Note: the PDK is modified. The flow below ran on IHP SG13G2 with a modified .lib file, in which the cells' delays, pin capacitances and power were randomly rescaled. The results are therefore not those of the original IHP SG13G2. The other PDK files (.lef, .gds, wire RC) are unchanged.

**src/rtl/pid_pkg.sv**
```systemverilog
// Shared widths and FSM encoding for the rpm_pid_controller speed loop.
package pid_pkg;

    localparam int ERR_W     = 11;
    localparam int INTEG_W   = 18;
    localparam int ACC_W     = 36;
    localparam int DUTY_W    = 8;
    localparam int GAIN_FRAC = 8;
    localparam int GAIN_W    = 16;
    localparam int PROD_W    = GAIN_W + 1 + INTEG_W;

    typedef enum logic [2:0] {
        IDLE,
        ERROR,
        MUL_P,
        MUL_I,
        MUL_D,
        SUM,
        OUT
    } pid_state_t;

endpackage

```
**src/rtl/sample_timer.sv**
```systemverilog
// Control-period counter: emits a registered one-cycle tick every SAMPLE_CYCLES clocks;
// a synchronous clear holds the count at zero.
module sample_timer #(
    parameter int SAMPLE_CYCLES = 1250000
) (
    input  logic clk,
    input  logic rst_n,
    input  logic clear,
    output logic tick
);

    localparam int CNT_W = $clog2(SAMPLE_CYCLES);
    localparam logic [CNT_W-1:0] LAST = CNT_W'(SAMPLE_CYCLES - 1);

    logic [CNT_W-1:0] cnt;

    always_ff @(posedge clk or negedge rst_n) begin
        if (!rst_n) begin
            cnt  <= '0;
            tick <= 1'b0;
        end else if (clear) begin
            cnt  <= '0;
            tick <= 1'b0;
        end else if (cnt == LAST) begin
            cnt  <= '0;
            tick <= 1'b1;
        end else begin
            cnt  <= cnt + 1'b1;
            tick <= 1'b0;
        end
    end

endmodule

```
**src/rtl/rpm_pid_controller.sv**
```systemverilog
// Fixed-point PI(D) speed loop producing a saturated 8-bit PWM duty from target/actual RPM.
// Define PID_DERIVATIVE_EN to build the derivative term (MUL_D state, e_prev, KD path).
module rpm_pid_controller
    import pid_pkg::*;
#(
    parameter int          SAMPLE_CYCLES = 1250000,
    parameter logic [15:0] KP            = 16'd256,
    parameter logic [15:0] KI            = 16'd32,
    parameter logic [15:0] KD            = 16'd0,
    parameter int          INTEG_LIMIT   = 100000
) (
    input  logic              clk_in,
    input  logic              reset_n_in,
    input  logic              enable_in,
    input  logic [9:0]        target_rpm_in,
    input  logic [9:0]        actual_rpm_in,
    output logic [DUTY_W-1:0] duty_out,
    output logic              duty_valid_out,
    output logic              saturated_out
);

    localparam logic signed [INTEG_W:0] I_MAX = (INTEG_W + 1)'(INTEG_LIMIT);
    localparam logic signed [INTEG_W:0] I_MIN = -I_MAX;

    pid_state_t                 state;
    logic                       tick;
    logic signed [ERR_W-1:0]    err_now;
    logic signed [ERR_W-1:0]    err_p0;
    logic signed [INTEG_W-1:0]  integ;
    logic signed [INTEG_W:0]    integ_sum;
    logic                       windup_hold;
    logic signed [GAIN_W:0]     mul_a;
    logic signed [INTEG_W-1:0]  mul_b;
    logic signed [PROD_W-1:0]   product;
    logic signed [ACC_W-1:0]    prod_ext;
    logic signed [ACC_W-1:0]    acc_p1;
    logic [DUTY_W-1:0]          duty_p2;
    logic                       sat_hi_p2, sat_lo_p2;
    logic                       sat_hi, sat_lo;
`ifdef PID_DERIVATIVE_EN
    logic signed [ERR_W-1:0]    err_prev;
    logic signed [ERR_W:0]      err_diff;
`endif

    function automatic logic signed [INTEG_W-1:0] clamp_integ(input logic signed [INTEG_W:0] sum);
        if (sum > I_MAX) return I_MAX[INTEG_W-1:0];
        if (sum < I_MIN) return I_MIN[INTEG_W-1:0];
        return sum[INTEG_W-1:0];
    endfunction

    // Returns {clip_high, clip_low, duty} for the Q8 accumulator.
    function automatic logic [DUTY_W+1:0] saturate_duty(input logic signed [ACC_W-1:0] acc_in);
        logic signed [ACC_W-1:0] u;
        u = acc_in >>> GAIN_FRAC;
        if (u[ACC_W-1]) return {2'b01, {DUTY_W{1'b0}}};
        if (|u[ACC_W-2:DUTY_W]) return {2'b10, {DUTY_W{1'b1}}};
        return {2'b00, u[DUTY_W-1:0]};
    endfunction

    sample_timer #(.SAMPLE_CYCLES(SAMPLE_CYCLES)) u_timer (
        .clk   (clk_in),
        .rst_n (reset_n_in),
        .clear (!enable_in),
        .tick  (tick)
    );

    assign err_now     = $signed({1'b0, target_rpm_in}) - $signed({1'b0, actual_rpm_in});
    assign integ_sum   = {integ[INTEG_W-1], integ} + {{(INTEG_W + 1 - ERR_W){err_now[ERR_W-1]}}, err_now};
    assign windup_hold = (sat_hi && !err_now[ERR_W-1] && (err_now != '0)) || (sat_lo && err_now[ERR_W-1]);
`ifdef PID_DERIVATIVE_EN
    assign err_diff    = {err_p0[ERR_W-1], err_p0} - {err_prev[ERR_W-1], err_prev};
`endif

    // Single shared multiplier, operands steered by the current state.
    always_comb begin
        mul_a = '0;
        mul_b = '0;
        case (state)
            MUL_P: begin
                mul_a = {1'b0, KP};
                mul_b = {{(INTEG_W - ERR_W){err_p0[ERR_W-1]}}, err_p0};
            end
            MUL_I: begin
                mul_a = {1'b0, KI};
                mul_b = integ;
            end
            MUL_D: begin
                mul_a = {1'b0, KD};
`ifdef PID_DERIVATIVE_EN
                mul_b = {{(INTEG_W - ERR_W - 1){err_diff[ERR_W]}}, err_diff};
`endif
            end
            default: ;
        endcase
    end

    assign product  = PROD_W'(mul_a) * PROD_W'(mul_b);
    assign prod_ext = ACC_W'(product);

    always_ff @(posedge clk_in or negedge reset_n_in) begin
        if (!reset_n_in) begin
            state          <= IDLE;
            err_p0         <= '0;
            integ          <= '0;
            acc_p1         <= '0;
            duty_p2        <= '0;
            sat_hi_p2      <= 1'b0;
            sat_lo_p2      <= 1'b0;
            sat_hi         <= 1'b0;
            sat_lo         <= 1'b0;
            duty_out       <= '0;
            duty_valid_out <= 1'b0;
            saturated_out  <= 1'b0;
`ifdef PID_DERIVATIVE_EN
            err_prev       <= '0;
`endif
        end else if (!enable_in) begin
            state          <= IDLE;
            err_p0         <= '0;
            integ          <= '0;
            acc_p1         <= '0;
            duty_p2        <= '0;
            sat_hi_p2      <= 1'b0;
            sat_lo_p2      <= 1'b0;
            sat_hi         <= 1'b0;
            sat_lo         <= 1'b0;
            duty_out       <= '0;
            duty_valid_out <= 1'b0;
            saturated_out  <= 1'b0;
`ifdef PID_DERIVATIVE_EN
            err_prev       <= '0;
`endif
        end else begin
            duty_valid_out <= 1'b0;
            case (state)
                IDLE: if (tick) state <= ERROR;
                // Error stage: sample inputs, update integrator unless winding further into a clip
                ERROR: begin
                    err_p0 <= err_now;
                    if (!windup_hold) integ <= clamp_integ(integ_sum);
                    state  <= MUL_P;
                end
                MUL_P: begin
                    acc_p1 <= prod_ext;
                    state  <= MUL_I;
                end
                MUL_I: begin
                    acc_p1 <= acc_p1 + prod_ext;
`ifdef PID_DERIVATIVE_EN
                    state  <= MUL_D;
`else
                    state  <= SUM;
`endif
                end
`ifdef PID_DERIVATIVE_EN
                MUL_D: begin
                    acc_p1 <= acc_p1 + prod_ext;
                    state  <= SUM;
                end
`endif
                // Sum stage: scale back from Q8 and clip into the duty range
                SUM: begin
                    {sat_hi_p2, sat_lo_p2, duty_p2} <= saturate_duty(acc_p1);
`ifdef PID_DERIVATIVE_EN
                    err_prev <= err_p0;
`endif
                    state <= OUT;
                end
                OUT: begin
                    duty_out       <= duty_p2;
                    sat_hi         <= sat_hi_p2;
                    sat_lo         <= sat_lo_p2;
                    saturated_out  <= sat_hi_p2 | sat_lo_p2;
                    duty_valid_out <= 1'b1;
                    state          <= IDLE;
                end
                default: state <= IDLE;
            endcase
        end
    end

endmodule

```
**config.mk**
```make
export PLATFORM = ihp-sg13g2
export DESIGN_NAME = rpm_pid_controller
export DESIGN_NICKNAME = d
export VERILOG_FILES = /design/src/rtl/pid_pkg.sv /design/src/rtl/sample_timer.sv /design/src/rtl/rpm_pid_controller.sv
export SDC_FILE = /design/constraint.sdc
export NUM_CORES = 1
export LEC_CHECK = 0
export BUFFER_PORTS_ARGS = -buffer_cell sg13g2_buf_4
export CAP_MARGIN = 20
export CORE_ASPECT_RATIO = 1.4
export CORE_MARGIN = 20
export CORE_UTILIZATION = 45
export CTS_CLUSTER_SIZE = 5
export DETAILED_ROUTE_END_ITERATION = 6
export GPL_TIMING_DRIVEN = 0
export LIB_FILES = /design/modified/sg13g2_stdcell_typ_1p20V_25C.lib
export PLACE_DENSITY = 0.74
export SYNTH_ARGS = -nofsm -noshare
export SYNTH_HDL_FRONTEND = slang
export SYNTH_SLANG_ARGS = --single-unit
```
**constraint.sdc**
```tcl
create_clock -name clk_in -period 4.3 [get_ports clk_in]
set_clock_uncertainty 0.1 [all_clocks]
set_input_delay 0.86 -clock clk_in [delete_from_list [all_inputs] [get_ports clk_in]]
set_output_delay 0.86 -clock clk_in [all_outputs]
set_load 0.1 [all_outputs]
```
**ihp-sg13g2_excerpts/config.mk**
```make
# From ihp-sg13g2/config.mk (excerpt)
# The design's config.mk overrides what is set with ?=.
export DONT_USE_CELLS += \
sg13g2_lgcp_1 \
sg13g2_sighold \
sg13g2_slgcp_1 \
sg13g2_dfrbp_2
export IO_PLACER_V ?= Metal2
export IO_PLACER_H ?= Metal3
export CORE_MARGIN ?= 17.5
export PLACE_DENSITY ?= 0.65
export MIN_ROUTING_LAYER    ?= Metal2
export MAX_ROUTING_LAYER    ?= Metal5
```
**ihp-sg13g2_excerpts/tech.lef**
```lef
# From ihp-sg13g2/lef/sg13g2_tech.lef (excerpt)
LAYER Metal2
  TYPE ROUTING ;
  DIRECTION VERTICAL ;
  PITCH 0.48 ;
  WIDTH 0.20 ;
END Metal2
LAYER Metal3
  TYPE ROUTING ;
  DIRECTION HORIZONTAL ;
  PITCH 0.42 ;
  WIDTH 0.20 ;
END Metal3
LAYER Metal4
  TYPE ROUTING ;
  DIRECTION VERTICAL ;
  PITCH 0.48 ;
  WIDTH 0.20 ;
END Metal4
LAYER Metal5
  TYPE ROUTING ;
  DIRECTION HORIZONTAL ;
  PITCH 0.42 ;
  WIDTH 0.20 ;
END Metal5
# From ihp-sg13g2/lef/sg13g2_stdcell.lef (excerpt)
SITE CoreSite
  CLASS CORE ;
  SIZE 0.48 BY 3.78 ;
END CoreSite
```
**ihp-sg13g2_excerpts/setRC.tcl**
```tcl
# From ihp-sg13g2/setRC.tcl (excerpt)
# Resistance in kohm and capacitance in pF, per um of wire. Final timing uses extracted values instead.
set_layer_rc -layer Metal2 -resistance 2.53519E-03 -capacitance 1.69121E-04
set_layer_rc -layer Metal3 -resistance 1.54329E-03 -capacitance 1.82832E-04
set_layer_rc -layer Metal4 -resistance 6.31424E-04 -capacitance 1.66454E-04
set_layer_rc -layer Metal5 -resistance 6.84051E-04 -capacitance 8.57431E-05
set_wire_rc -signal -resistance 2.07259E-03 -capacitance 1.73072E-04
set_wire_rc -clock -resistance 2.48603E-03 -capacitance 1.44812E-04
```
**ihp-sg13g2_excerpts/modified/cells.lib**
```liberty
/* modified .lib (not the original values) */
/* An excerpt, not the whole library; the values are the modified ones that the flow read. Cells:
   for some kinds of gate, the type with the most total area after synthesis. It also covers part of
   the worst setup path after layout. Some of that path's arcs have their delay table, with only the
   index points near the path's slews and loads. Of an arc's conditions, only those that set its
   delay on the path are kept. Further tables are examples, with their first few index points only.
   Everything else is left out. */
/* /design/modified/sg13g2_stdcell_typ_1p20V_25C.lib (modified) */
library (sg13g2_stdcell_typ_1p20V_25C) {
  delay_model : table_lookup;
  capacitive_load_unit (1,pf);
  leakage_power_unit : "1pW";
  time_unit : "1ns";
  voltage_unit : "1V";
  nom_voltage : 1.2;
  power_lut_template (POWER_7x7ds1) {
    variable_1 : input_transition_time;
    variable_2 : total_output_net_capacitance;
  }
  lu_table_template (TIMING_DELAY_7x7ds1) {
    variable_1 : input_net_transition;
    variable_2 : total_output_net_capacitance;
  }
  power_lut_template (passive_POWER_7x1ds1) {
    variable_1 : input_transition_time;
  }
  cell (sg13g2_a21oi_1) {
    area : 9.072;
    cell_leakage_power : 220.941;
    pin (Y) {
      direction : "output";
      function : "!((A1*A2)+B1)";
      max_capacitance : 0.3;
    }
    pin (A1) {
      direction : "input";
      capacitance : 0.00385782;
    }
    pin (A2) {
      direction : "input";
      capacitance : 0.00390335;
    }
    pin (B1) {
      direction : "input";
      capacitance : 0.00368421;
    }
  }
  cell (sg13g2_a221oi_1) {
    area : 14.5152;
    pin (Y) {
      direction : "output";
      function : "!((A1*A2)+(B1*B2)+C1)";
      max_capacitance : 0.3;
      timing () {
        related_pin : "B2";
        timing_sense : negative_unate;
        timing_type : combinational;
        when : "(A1 * !A2 * B1 * !C1)";
        cell_rise (TIMING_DELAY_7x7ds1) {
          index_1 ("0.0186, 0.0966");
          index_2 ("0.001, 0.0234");
          values ( \
            "0.116996, 0.334521", \
            "0.148531, 0.367973" \
          );
        }
      }
    }
    pin (A1) {
      direction : "input";
      capacitance : 0.00379718;
    }
    pin (A2) {
      direction : "input";
      capacitance : 0.00384316;
    }
    pin (B1) {
      direction : "input";
      capacitance : 0.0037434;
    }
    pin (B2) {
      direction : "input";
      capacitance : 0.00386636;
    }
    pin (C1) {
      direction : "input";
      capacitance : 0.00365555;
    }
  }
  cell (sg13g2_and2_2) {
    area : 10.8864;
    pin (X) {
      direction : "output";
      function : "(A*B)";
      max_capacitance : 0.6;
      timing () {
        related_pin : "A";
        timing_sense : positive_unate;
        timing_type : combinational;
        cell_rise (TIMING_DELAY_7x7ds1) {
          index_1 ("0.0186, 0.0966");
          index_2 ("0.001, 0.0468");
          values ( \
            "0.0746934, 0.145515", \
            "0.107782, 0.17937" \
          );
        }
      }
    }
    pin (A) {
      direction : "input";
      capacitance : 0.00370641;
    }
    pin (B) {
      direction : "input";
      capacitance : 0.0037277;
    }
  }
  cell (sg13g2_and3_1) {
    area : 12.7008;
    cell_leakage_power : 269.858;
    pin (X) {
      direction : "output";
      function : "(A*B*C)";
      max_capacitance : 0.3;
    }
    pin (A) {
      direction : "input";
      capacitance : 0.00370215;
    }
    pin (B) {
      direction : "input";
      capacitance : 0.00367104;
    }
    pin (C) {
      direction : "input";
      capacitance : 0.00368282;
    }
  }
  cell (sg13g2_buf_1) {
    area : 7.2576;
    cell_leakage_power : 188.642;
    pin (X) {
      direction : "output";
      function : "A";
      max_capacitance : 0.3;
    }
    pin (A) {
      direction : "input";
      capacitance : 0.00316875;
    }
  }
  cell (sg13g2_buf_2) {
    area : 9.072;
    pin (X) {
      direction : "output";
      function : "A";
      max_capacitance : 0.6;
      timing () {
        related_pin : "A";
        timing_sense : positive_unate;
        timing_type : combinational;
        cell_fall (TIMING_DELAY_7x7ds1) {
          index_1 ("0.0186, 0.0966, 0.174");
          index_2 ("0.001, 0.0468");
          values ( \
            "0.0982868, 0.197334", \
            "0.156699, 0.25784", \
            "0.195103, 0.29931" \
          );
        }
      }
    }
    pin (A) {
      direction : "input";
      capacitance : 0.00366696;
    }
  }
  cell (sg13g2_dfrbpq_1) {
    area : 48.9888;
    cell_leakage_power : 673.881;
    pin (Q) {
      direction : "output";
      function : "IQ";
      max_capacitance : 0.3;
      timing () {
        related_pin : "CLK";
        timing_sense : non_unate;
        timing_type : rising_edge;
        cell_rise (TIMING_DELAY_7x7ds1) {
          index_1 ("0.0186, 0.0966, 0.174");
          index_2 ("0.001, 0.0234, 0.039");
          values ( \
            "0.221963, 0.31461, 0.376118", \
            "0.275314, 0.368777, 0.43045", \
            "0.311764, 0.405055, 0.466713" \
          );
        }
      }
    }
    pin (CLK) {
      direction : "input";
      capacitance : 0.00274198;
      internal_power () {
        rise_power (passive_POWER_7x1ds1) {
          index_1 ("0.0186, 0.0966");
          values ( \
            "0.0166807, 0.0160974" \
          );
        }
      }
    }
    pin (D) {
      direction : "input";
      capacitance : 0.00140542;
    }
    pin (RESET_B) {
      direction : "input";
      capacitance : 0.00503579;
    }
    ff (IQ,IQN) {
      clear : "RESET_B'";
      clocked_on : "CLK";
      next_state : "D";
    }
  }
  cell (sg13g2_inv_1) {
    area : 5.4432;
    cell_leakage_power : 148.688;
    pin (Y) {
      direction : "output";
      function : "!(A)";
      max_capacitance : 0.3;
      timing () {
        related_pin : "A";
        timing_sense : negative_unate;
        timing_type : combinational;
        cell_rise (TIMING_DELAY_7x7ds1) {
          index_1 ("0.0186, 0.0966, 0.174");
          index_2 ("0.001, 0.0234, 0.039");
          values ( \
            "0.0322866, 0.133288, 0.201175", \
            "0.0625384, 0.199985, 0.270577", \
            "0.0776511, 0.252817, 0.331642" \
          );
        }
      }
    }
    pin (A) {
      direction : "input";
      capacitance : 0.00401443;
    }
  }
  cell (sg13g2_mux2_1) {
    area : 18.144;
    cell_leakage_power : 625.701;
    pin (X) {
      direction : "output";
      function : "(!S*A0)+(S*A1)";
      max_capacitance : 0.3;
      timing () {
        related_pin : "A0";
        timing_sense : positive_unate;
        timing_type : combinational;
        cell_rise (TIMING_DELAY_7x7ds1) {
          index_1 ("0.0186, 0.0966, 0.174");
          index_2 ("0.001, 0.0234, 0.039");
          values ( \
            "0.0707639, 0.134018, 0.173778", \
            "0.102573, 0.166126, 0.205972", \
            "0.12422, 0.188572, 0.228546" \
          );
        }
      }
    }
    pin (A0) {
      direction : "input";
      capacitance : 0.00280836;
    }
    pin (A1) {
      direction : "input";
      capacitance : 0.00291346;
    }
    pin (S) {
      direction : "input";
      capacitance : 0.00510081;
    }
  }
  cell (sg13g2_nand2_1) {
    area : 7.2576;
    cell_leakage_power : 229.113;
    pin (Y) {
      direction : "output";
      function : "!(A*B)";
      max_capacitance : 0.3;
      internal_power () {
        related_pin : "B";
        rise_power (POWER_7x7ds1) {
          index_1 ("0.0186, 0.0966, 0.174");
          index_2 ("0.001, 0.0234, 0.039");
          values ( \
            "0.00306904, 0.00330117, 0.00326234", \
            "0.00282902, 0.00308699, 0.00309517", \
            "0.00301206, 0.00298997, 0.00304835" \
          );
        }
      }
    }
    pin (A) {
      direction : "input";
      capacitance : 0.00395372;
    }
    pin (B) {
      direction : "input";
      capacitance : 0.00408002;
    }
  }
  cell (sg13g2_nand2b_1) {
    area : 9.072;
    pin (Y) {
      direction : "output";
      function : "!(!A_N*B)";
      max_capacitance : 0.3;
      timing () {
        related_pin : "A_N";
        timing_sense : positive_unate;
        timing_type : combinational;
        cell_fall (TIMING_DELAY_7x7ds1) {
          index_1 ("0.0186, 0.0966");
          index_2 ("0.001, 0.0234, 0.039");
          values ( \
            "0.0526263, 0.133296, 0.187123", \
            "0.0796808, 0.160849, 0.214805" \
          );
        }
      }
    }
    pin (A_N) {
      direction : "input";
      capacitance : 0.00307179;
    }
    pin (B) {
      direction : "input";
      capacitance : 0.00414476;
    }
  }
  cell (sg13g2_nor2_1) {
    area : 7.2576;
    cell_leakage_power : 130.19;
    pin (Y) {
      direction : "output";
      function : "!(A+B)";
      max_capacitance : 0.3;
    }
    pin (A) {
      direction : "input";
      capacitance : 0.00328393;
    }
    pin (B) {
      direction : "input";
      capacitance : 0.00315258;
    }
  }
  cell (sg13g2_nor2b_1) {
    area : 9.072;
    pin (Y) {
      direction : "output";
      function : "!(A+!B_N)";
      max_capacitance : 0.3;
      timing () {
        related_pin : "B_N";
        timing_sense : positive_unate;
        timing_type : combinational;
        cell_rise (TIMING_DELAY_7x7ds1) {
          index_1 ("0.0966, 0.174");
          index_2 ("0.001, 0.0234, 0.039");
          values ( \
            "0.130732, 0.293861, 0.405549", \
            "0.157466, 0.32082, 0.432467" \
          );
        }
      }
    }
    pin (A) {
      direction : "input";
      capacitance : 0.00315736;
    }
    pin (B_N) {
      direction : "input";
      capacitance : 0.0024472;
    }
  }
  cell (sg13g2_o21ai_1) {
    area : 9.072;
    cell_leakage_power : 265.944;
    pin (Y) {
      direction : "output";
      function : "!((A1+A2)*B1)";
      max_capacitance : 0.3;
      timing () {
        related_pin : "A1";
        timing_sense : negative_unate;
        timing_type : combinational;
        cell_fall (TIMING_DELAY_7x7ds1) {
          index_1 ("0.0186, 0.0966, 0.174, 0.3294");
          index_2 ("0.001, 0.0234");
          values ( \
            "0.0639529, 0.19511", \
            "0.101033, 0.243646", \
            "0.124043, 0.284691", \
            "0.153829, 0.351278" \
          );
        }
      }
      internal_power () {
        related_pin : "B1";
        rise_power (POWER_7x7ds1) {
          index_1 ("0.0186, 0.0966, 0.174");
          index_2 ("0.001, 0.0234, 0.039");
          values ( \
            "0.00245112, 0.00319442, 0.00318338", \
            "0.00222914, 0.00285281, 0.00290921", \
            "0.00244375, 0.00264344, 0.0028408" \
          );
        }
      }
    }
    pin (A1) {
      direction : "input";
      capacitance : 0.00374242;
    }
    pin (A2) {
      direction : "input";
      capacitance : 0.00370807;
    }
    pin (B1) {
      direction : "input";
      capacitance : 0.00356269;
    }
  }
  cell (sg13g2_or2_1) {
    area : 9.072;
    cell_leakage_power : 328.6;
    pin (X) {
      direction : "output";
      function : "(A+B)";
      max_capacitance : 0.3;
    }
    pin (A) {
      direction : "input";
      capacitance : 0.00291312;
    }
    pin (B) {
      direction : "input";
      capacitance : 0.0027106;
    }
  }
  cell (sg13g2_or3_2) {
    area : 14.5152;
    pin (X) {
      direction : "output";
      function : "(A+B+C)";
      max_capacitance : 0.6;
      timing () {
        related_pin : "A";
        timing_sense : positive_unate;
        timing_type : combinational;
        cell_rise (TIMING_DELAY_7x7ds1) {
          index_1 ("0.0966, 0.174");
          index_2 ("0.001, 0.0468");
          values ( \
            "0.114698, 0.186831", \
            "0.145121, 0.219221" \
          );
        }
      }
    }
    pin (A) {
      direction : "input";
      capacitance : 0.00305111;
    }
    pin (B) {
      direction : "input";
      capacitance : 0.00297542;
    }
    pin (C) {
      direction : "input";
      capacitance : 0.00282812;
    }
  }
  cell (sg13g2_xnor2_1) {
    area : 14.5152;
    cell_leakage_power : 508.342;
    pin (Y) {
      direction : "output";
      function : "!(A^B)";
      max_capacitance : 0.3;
      timing () {
        related_pin : "A";
        timing_sense : non_unate;
        timing_type : combinational;
        cell_rise (TIMING_DELAY_7x7ds1) {
          index_1 ("0.0186, 0.0966, 0.174, 0.3294");
          index_2 ("0.001, 0.0234");
          values ( \
            "0.0674512, 0.231155", \
            "0.101603, 0.271043", \
            "0.122819, 0.305495", \
            "0.151131, 0.366435" \
          );
        }
      }
    }
    pin (A) {
      direction : "input";
      capacitance : 0.00742076;
    }
    pin (B) {
      direction : "input";
      capacitance : 0.00671657;
    }
  }
}
```
The following results are with the modified .lib, not the original.
# Use of the excerpt's cells after synthesis
# cell count area_um2
set synth_cell_usage {}
lappend synth_cell_usage {dfrbpq_1 107 5241.8}
lappend synth_cell_usage {o21ai_1 100 907.2}
lappend synth_cell_usage {nand2_1 124 899.9}
lappend synth_cell_usage {nor2_1 118 856.4}
lappend synth_cell_usage {a21oi_1 85 771.1}
lappend synth_cell_usage {xnor2_1 51 740.3}
lappend synth_cell_usage {a221oi_1 26 377.4}
lappend synth_cell_usage {buf_1 52 377.4}
lappend synth_cell_usage {nand2b_1 35 317.5}
lappend synth_cell_usage {inv_1 57 310.3}
lappend synth_cell_usage {mux2_1 13 235.9}
lappend synth_cell_usage {and3_1 18 228.6}
lappend synth_cell_usage {nor2b_1 21 190.5}
lappend synth_cell_usage {or2_1 20 181.4}
lappend synth_cell_usage {buf_2 5 45.4}
lappend synth_cell_usage {or3_2 3 43.5}
lappend synth_cell_usage {{types not in the excerpt (23)} 322 3701.4}
lappend synth_cell_usage {total 1157 15426.0}

# Cell delays on the worst setup path of the routed design
# Extracted parasitics: loads include the wires, and delays are computed at the effective capacitance, not at the whole load.
dict set report layout_path_start {
  path_type {input to register}
  port_arrival_ns 0.8600
}
# cell pins edge_in_out wire_delay_in_ns in_slew_ns load_cap_pF cell_delay_ns t_out_ns
set layout_arcs {}
lappend layout_arcs {buf_16 {A to X} {fall to fall} 0.0003 0.0006 0.0163 0.0923 0.9526}
lappend layout_arcs {nand2b_1 {A_N to Y} {fall to fall} 0.0001 0.0297 0.0127 0.0986 1.0512}
lappend layout_arcs {a221oi_1 {B2 to Y} {fall to rise} 0.0000 0.0714 0.0173 0.2973 1.3486}
lappend layout_arcs {o21ai_1 {A1 to Y} {rise to fall} 0.0003 0.2972 0.0057 0.1872 1.5360}
lappend layout_arcs {buf_2 {A to X} {fall to fall} 0.0000 0.1154 0.0175 0.2026 1.7387}
lappend layout_arcs {buf_8 {A to X} {fall to fall} 0.0002 0.0662 0.0417 0.1612 1.9000}
lappend layout_arcs {a21o_2 {A2 to X} {fall to fall} 0.0005 0.0506 0.0221 0.1900 2.0906}
lappend layout_arcs {buf_8 {A to X} {fall to fall} 0.0001 0.0632 0.0506 0.1639 2.2546}
lappend layout_arcs {a21oi_2 {A1 to Y} {fall to rise} 0.0007 0.0553 0.0142 0.1029 2.3582}
lappend layout_arcs {xnor2_1 {A to Y} {rise to rise} 0.0001 0.1100 0.0169 0.2268 2.5851}
lappend layout_arcs {buf_2 {A to X} {rise to rise} 0.0002 0.2230 0.0122 0.2365 2.8218}
lappend layout_arcs {buf_2 {A to X} {rise to rise} 0.0002 0.0699 0.0124 0.1584 2.9804}
lappend layout_arcs {nor2_2 {B to Y} {rise to fall} 0.0001 0.0607 0.0099 0.0563 3.0367}
lappend layout_arcs {a22oi_1 {A1 to Y} {fall to rise} 0.0001 0.0956 0.0066 0.1262 3.1630}
lappend layout_arcs {nand4_1 {B to Y} {rise to fall} 0.0001 0.1182 0.0174 0.2007 3.3638}
lappend layout_arcs {buf_1 {A to X} {fall to fall} 0.0003 0.1861 0.0086 0.2050 3.5691}
lappend layout_arcs {a221oi_1 {B2 to Y} {fall to rise} 0.0001 0.0647 0.0053 0.1774 3.7466}
lappend layout_arcs {nor2b_1 {B_N to Y} {rise to rise} 0.0001 0.1528 0.0063 0.1886 3.9353}
lappend layout_arcs {or3_2 {A to X} {rise to rise} 0.0001 0.1030 0.0401 0.1785 4.1139}
lappend layout_arcs {and2_2 {A to X} {rise to rise} 0.0008 0.0926 0.0392 0.1652 4.2799}
lappend layout_arcs {o21ai_1 {A1 to Y} {rise to fall} 0.0004 0.0906 0.0048 0.1223 4.4026}
lappend layout_arcs {o21ai_1 {A2 to Y} {fall to rise} 0.0000 0.0738 0.0032 0.1313 4.5340}
dict set report layout_path_end {
  arrival_ns 4.5340
  required_ns 4.6104
  path_slack_ns 0.0765
}

The following results are with the modified .lib, not the original.
==> flow_metrics.py <==
metrics = {
    "run_status": {
        "status": "complete, but fails checks",
        "violations": "fanout limit",
    },
    "die": {
        "die_x_microns": 196.5,
        "die_h_microns": 259.1,
        "dieArea_sq_um": 50910,
        "ios": 33,
        "floorplan.initialDensity_pct": 45.90,
        "taps": 0,
        "rows": 57,
        "core_area_sq_um": 33610,
    },
    "timing": {
        "hold_ws_ps": 310.8,
        "setup_ws_ps": 76.46,
        "timing.final.hold_violations": 0,
        "drv_fanout": 1,
        "tns_ps": 0,
        "period_minus_slack_ps": 4224,
        "slew-limit-headroom_pct": 65.32,
        "fin_crit_sh_pct": 98.22,
        "drv_slew": 0,
        "worst_slew_pin_slew_ps": 869.6,
        "setup_viol": 0,
        "max_freq_ghz": 0.2368,
        "grt_setup_unrepaired": "yes",
    },
    "synth": {
        "synth_compound_area_share_pct": 20.22,
        "syn_nets": 1180,
        "synthTopCellsByArea": "dfrbpq_1, o21ai_1, nand2_1",
        "synth.cell_area_sq_um": 15430,
        "synth-xor-area-share_pct": 6.775,
        "yosys.area.top_type": "dfrbpq_1",
        "yosysMostFrequentCell": "nand2_1",
        "yosysSeqAreaShare_pct": 33.98,
        "ys_seq_elements": 107,
        "muxShareOfSynthArea_pct": 1.529,
        "synth_cell_type_count": 39,
        "postSynthCellCount": 1157,
        "synth.top_cell.area_share_pct": 33.98,
        "synth_simple_gate_area_share_pct": 30.17,
        "yosys-top-cells-count": "nand2_1, nor2_1, dfrbpq_1",
        "syn_area_per_cell_sq_um": 13.33,
        "synth_comb_area_leader": "simple AND/OR/NAND/NOR gates",
        "ys.flop_type": "dfrbpq_1",
        "ys_warn_count": 1,
    },
    "setup_path": {
        "cp.arrival_ps": 4530,
        "crit_chain": "buf_16 -> nand2b_1 -> a221oi_1 -> o21ai_1 -> buf_2 -> buf_8 -> a21o_2 -> buf_8 -> a21oi_2 -> xnor2_1 -> buf_2 -> buf_2 -> nor2_2 -> a22oi_1 -> nand4_1 -> buf_1 -> a221oi_1 -> nor2b_1 -> or3_2 -> and2_2 -> o21ai_1 -> o21ai_1",
        "start_kind": "input port",
        "cp-end-kind": "flip-flop",
        "cp_max_fo": 8,
        "worstSetupEndpoint": "integ[11]",
        "required_ps": 4610,
        "crit_start": "actual_rpm_in[1]",
        "cp_slowest_cell": "a221oi_1",
        "reg2regPathDepth": 20,
        "worst_path_largest_cell_delay_ps": 300,
        "r2r_setup_slack_ps": 210,
        "r2r_end": "acc_p1[33]",
        "path_class": "input port to flip-flop",
        "reg2reg_from": "integ[3]",
    },
    "clock_tree": {
        "clk_pin_slew_ps": 60,
        "ctsHoldBuffers": 0,
        "root_buffer": "buf_8",
        "clk_latency_ps": 610,
        "cts.sinks": 107,
        "htreeDepth": 4,
        "cts_buffer_depth": 2,
        "cts_buffers": 17,
        "cts_tree": "done",
    },
    "layout": {
        "n_antenna_cell": 0,
        "drive_above_1_share_pct": 11.38,
        "fin_cells": 1345,
        "area_growth_pct": 16.99,
        "final_nets": 1365,
    },
    "global_routing": {
        "grtUsagemetal2_pct": 24.82,
        "grt_usage_pct": 9.023,
        "grt_overflow_total": 0,
        "grt_most_used_layer": "Metal2",
        "grtUsagemetal4_pct": 1.397,
        "grt_pass1_vias": 8414,
        "metal3_usage_pct": 11.71,
        "grt_pass1_wl_mm": 54.31,
        "grt_max_degree": 17,
        "antenna_found_initial": 0,
    },
    "routing": {
        "via_per_inst": 6.784,
        "firstDrtPassIters": 4,
        "drtAntennaViolNets": 0,
        "drc_errors": 0,
        "wl_per_cell_microns": 25.87,
        "num_vias": 9124,
        "routed_wl_mm": 34.79,
        "initialDrtViolationCount": 755,
    },
    "pwr": {
        "p_per_area_nw_per_um2": 206.1,
        "power_switching_mw": 0.5398,
        "p_int_mw": 3.177,
        "ir_drop_v": 0.004016,
        "combPwrFrac_pct": 11.1,
        "p_seq_share_pct": 54.6,
        "clkPwrFrac_pct": 34.3,
        "switching_share_pct": 14.51,
        "power.leakage_nw": 2469,
        "finalPower_mw": 3.719,
    },
    "job": {
        "cap_violations": 0,
    },
    "placed_design": {
        "gp_congestion": 0.4992,
        "place_inst": 1268,
        "hpwl_mm": 26.87,
        "portBuffers": 32,
        "place_ws_ps": -1769,
    },
    "min_path": {
        "hp-class": "flip-flop to flip-flop",
    },
}
==> sequential cells by signal, indices dropped and copies added (netlist names) <==
name            flops
duty_p2             8
u_timer.cnt        21
duty_out            8
u_timer.tick        1
duty_valid_out      1
sat_hi              1
sat_lo              1
integ              18
acc_p1             31
sat_hi_p2           1
err_p0             11
saturated_out       1
state               3
sat_lo_p2           1
==> what timing repair did <==
item,in CTS,in global routing
gates resized for setup,57,38
endpoints found under the setup margin,32,33
pin swaps,32,59
setup buffers,38,31
hold endpoints to repair,0,0
gates cloned,0,0
==> power by group through the flow <==
stage / Combinational [mW] / Clock [mW] / Sequential (mW)
floorplan: 0.254 / 0 / 2.07
global route: 0.444 / 1.32 / 2.03
detailed placement: 0.351 / 0 / 2.07
CTS: 0.390 / 1.28 / 2.03
finish: 0.413 / 1.27 / 2.03
global placement: 0.330 / 0 / 2.07
==> routing by layer <==
| layer | vias up | share of wire, % | routed length, microns |
|---|---|---|---|
| Metal1 | 4485 | - | - |
| Metal2 | 4114 | 52 | 18060 |
| Metal3 | 517 | 37 | 12730 |
| Metal4 | 8 | 11 | 3983 |
| Metal5 | - | 0.063 | 22 |
==> area by class of cell <==
type / count / area [sq um]
Multi-Input combinational cell: 912 / 9192
Timing Repair Buffer: 178 / 1851
Inverter: 59 / 337.5
Fill cell: 1922 / 15560
Buffer: 67 / 640.5
Sequential cell: 107 / 5244
Clock buffer: 22 / 785.6
==> cell families (layout without fill, tap and decap cells) <==
group | after synthesis | in the layout
AND/OR/NAND/NOR | 526 | 526
XOR/XNOR | 72 | 72
buffers and inverters | 138 | 326
multiplexers | 13 | 13
AO/OA/AOI/OAI | 301 | 301
flip-flops | 107 | 107
==> stage by stage <==
step,utilization [%],area (sq um)
after global routing,53.70,18050
final,53.70,18050
after detailed placement,48.99,16470
after floorplan,-,15430
after global placement,47.29,15890
after CTS,52.79,17740
==> worst max-delay path: cells and delay by family <==
family                    cells  cell delay (ps)
AOI/OAI and AO/OA             8             1340
buffers and inverters         7             1210
xor gates and xnor gates      1              230
and+or+nand+nor               6              900
==> layout by cell type, fill, tap and decap left out, types with 19 or more instances in the layout <==
cell,n
o21ai_1,100
nor2b_1,19
nand2b_1,35
buf_4,45
nor3_1,36
a21oi_1,77
inv_1,54
nand2_1,123
nor2_1,113
a21o_1,36
and2_1,23
buf_2,23
or2_1,20
a221oi_1,26
nand3_1,52
nand4_1,21
xor2_1,21
dfrbpq_1,106
a22oi_1,48
buf_1,163
xnor2_1,51
==> worst min path at each step <==
stage	startpoint	endpoint	slack [ps]	depth (start not counted)
after detailed placement	saturated_out	saturated_out	280	2
final	saturated_out	saturated_out	310	2
after global routing	err_p0[4]	err_p0[4]	330	2
after CTS	saturated_out	saturated_out	310	2
after global placement	saturated_out	saturated_out	270	2
after floorplan	err_p0[9]	err_p0[9]	260	2
Power figures use the tool's default switching activity.
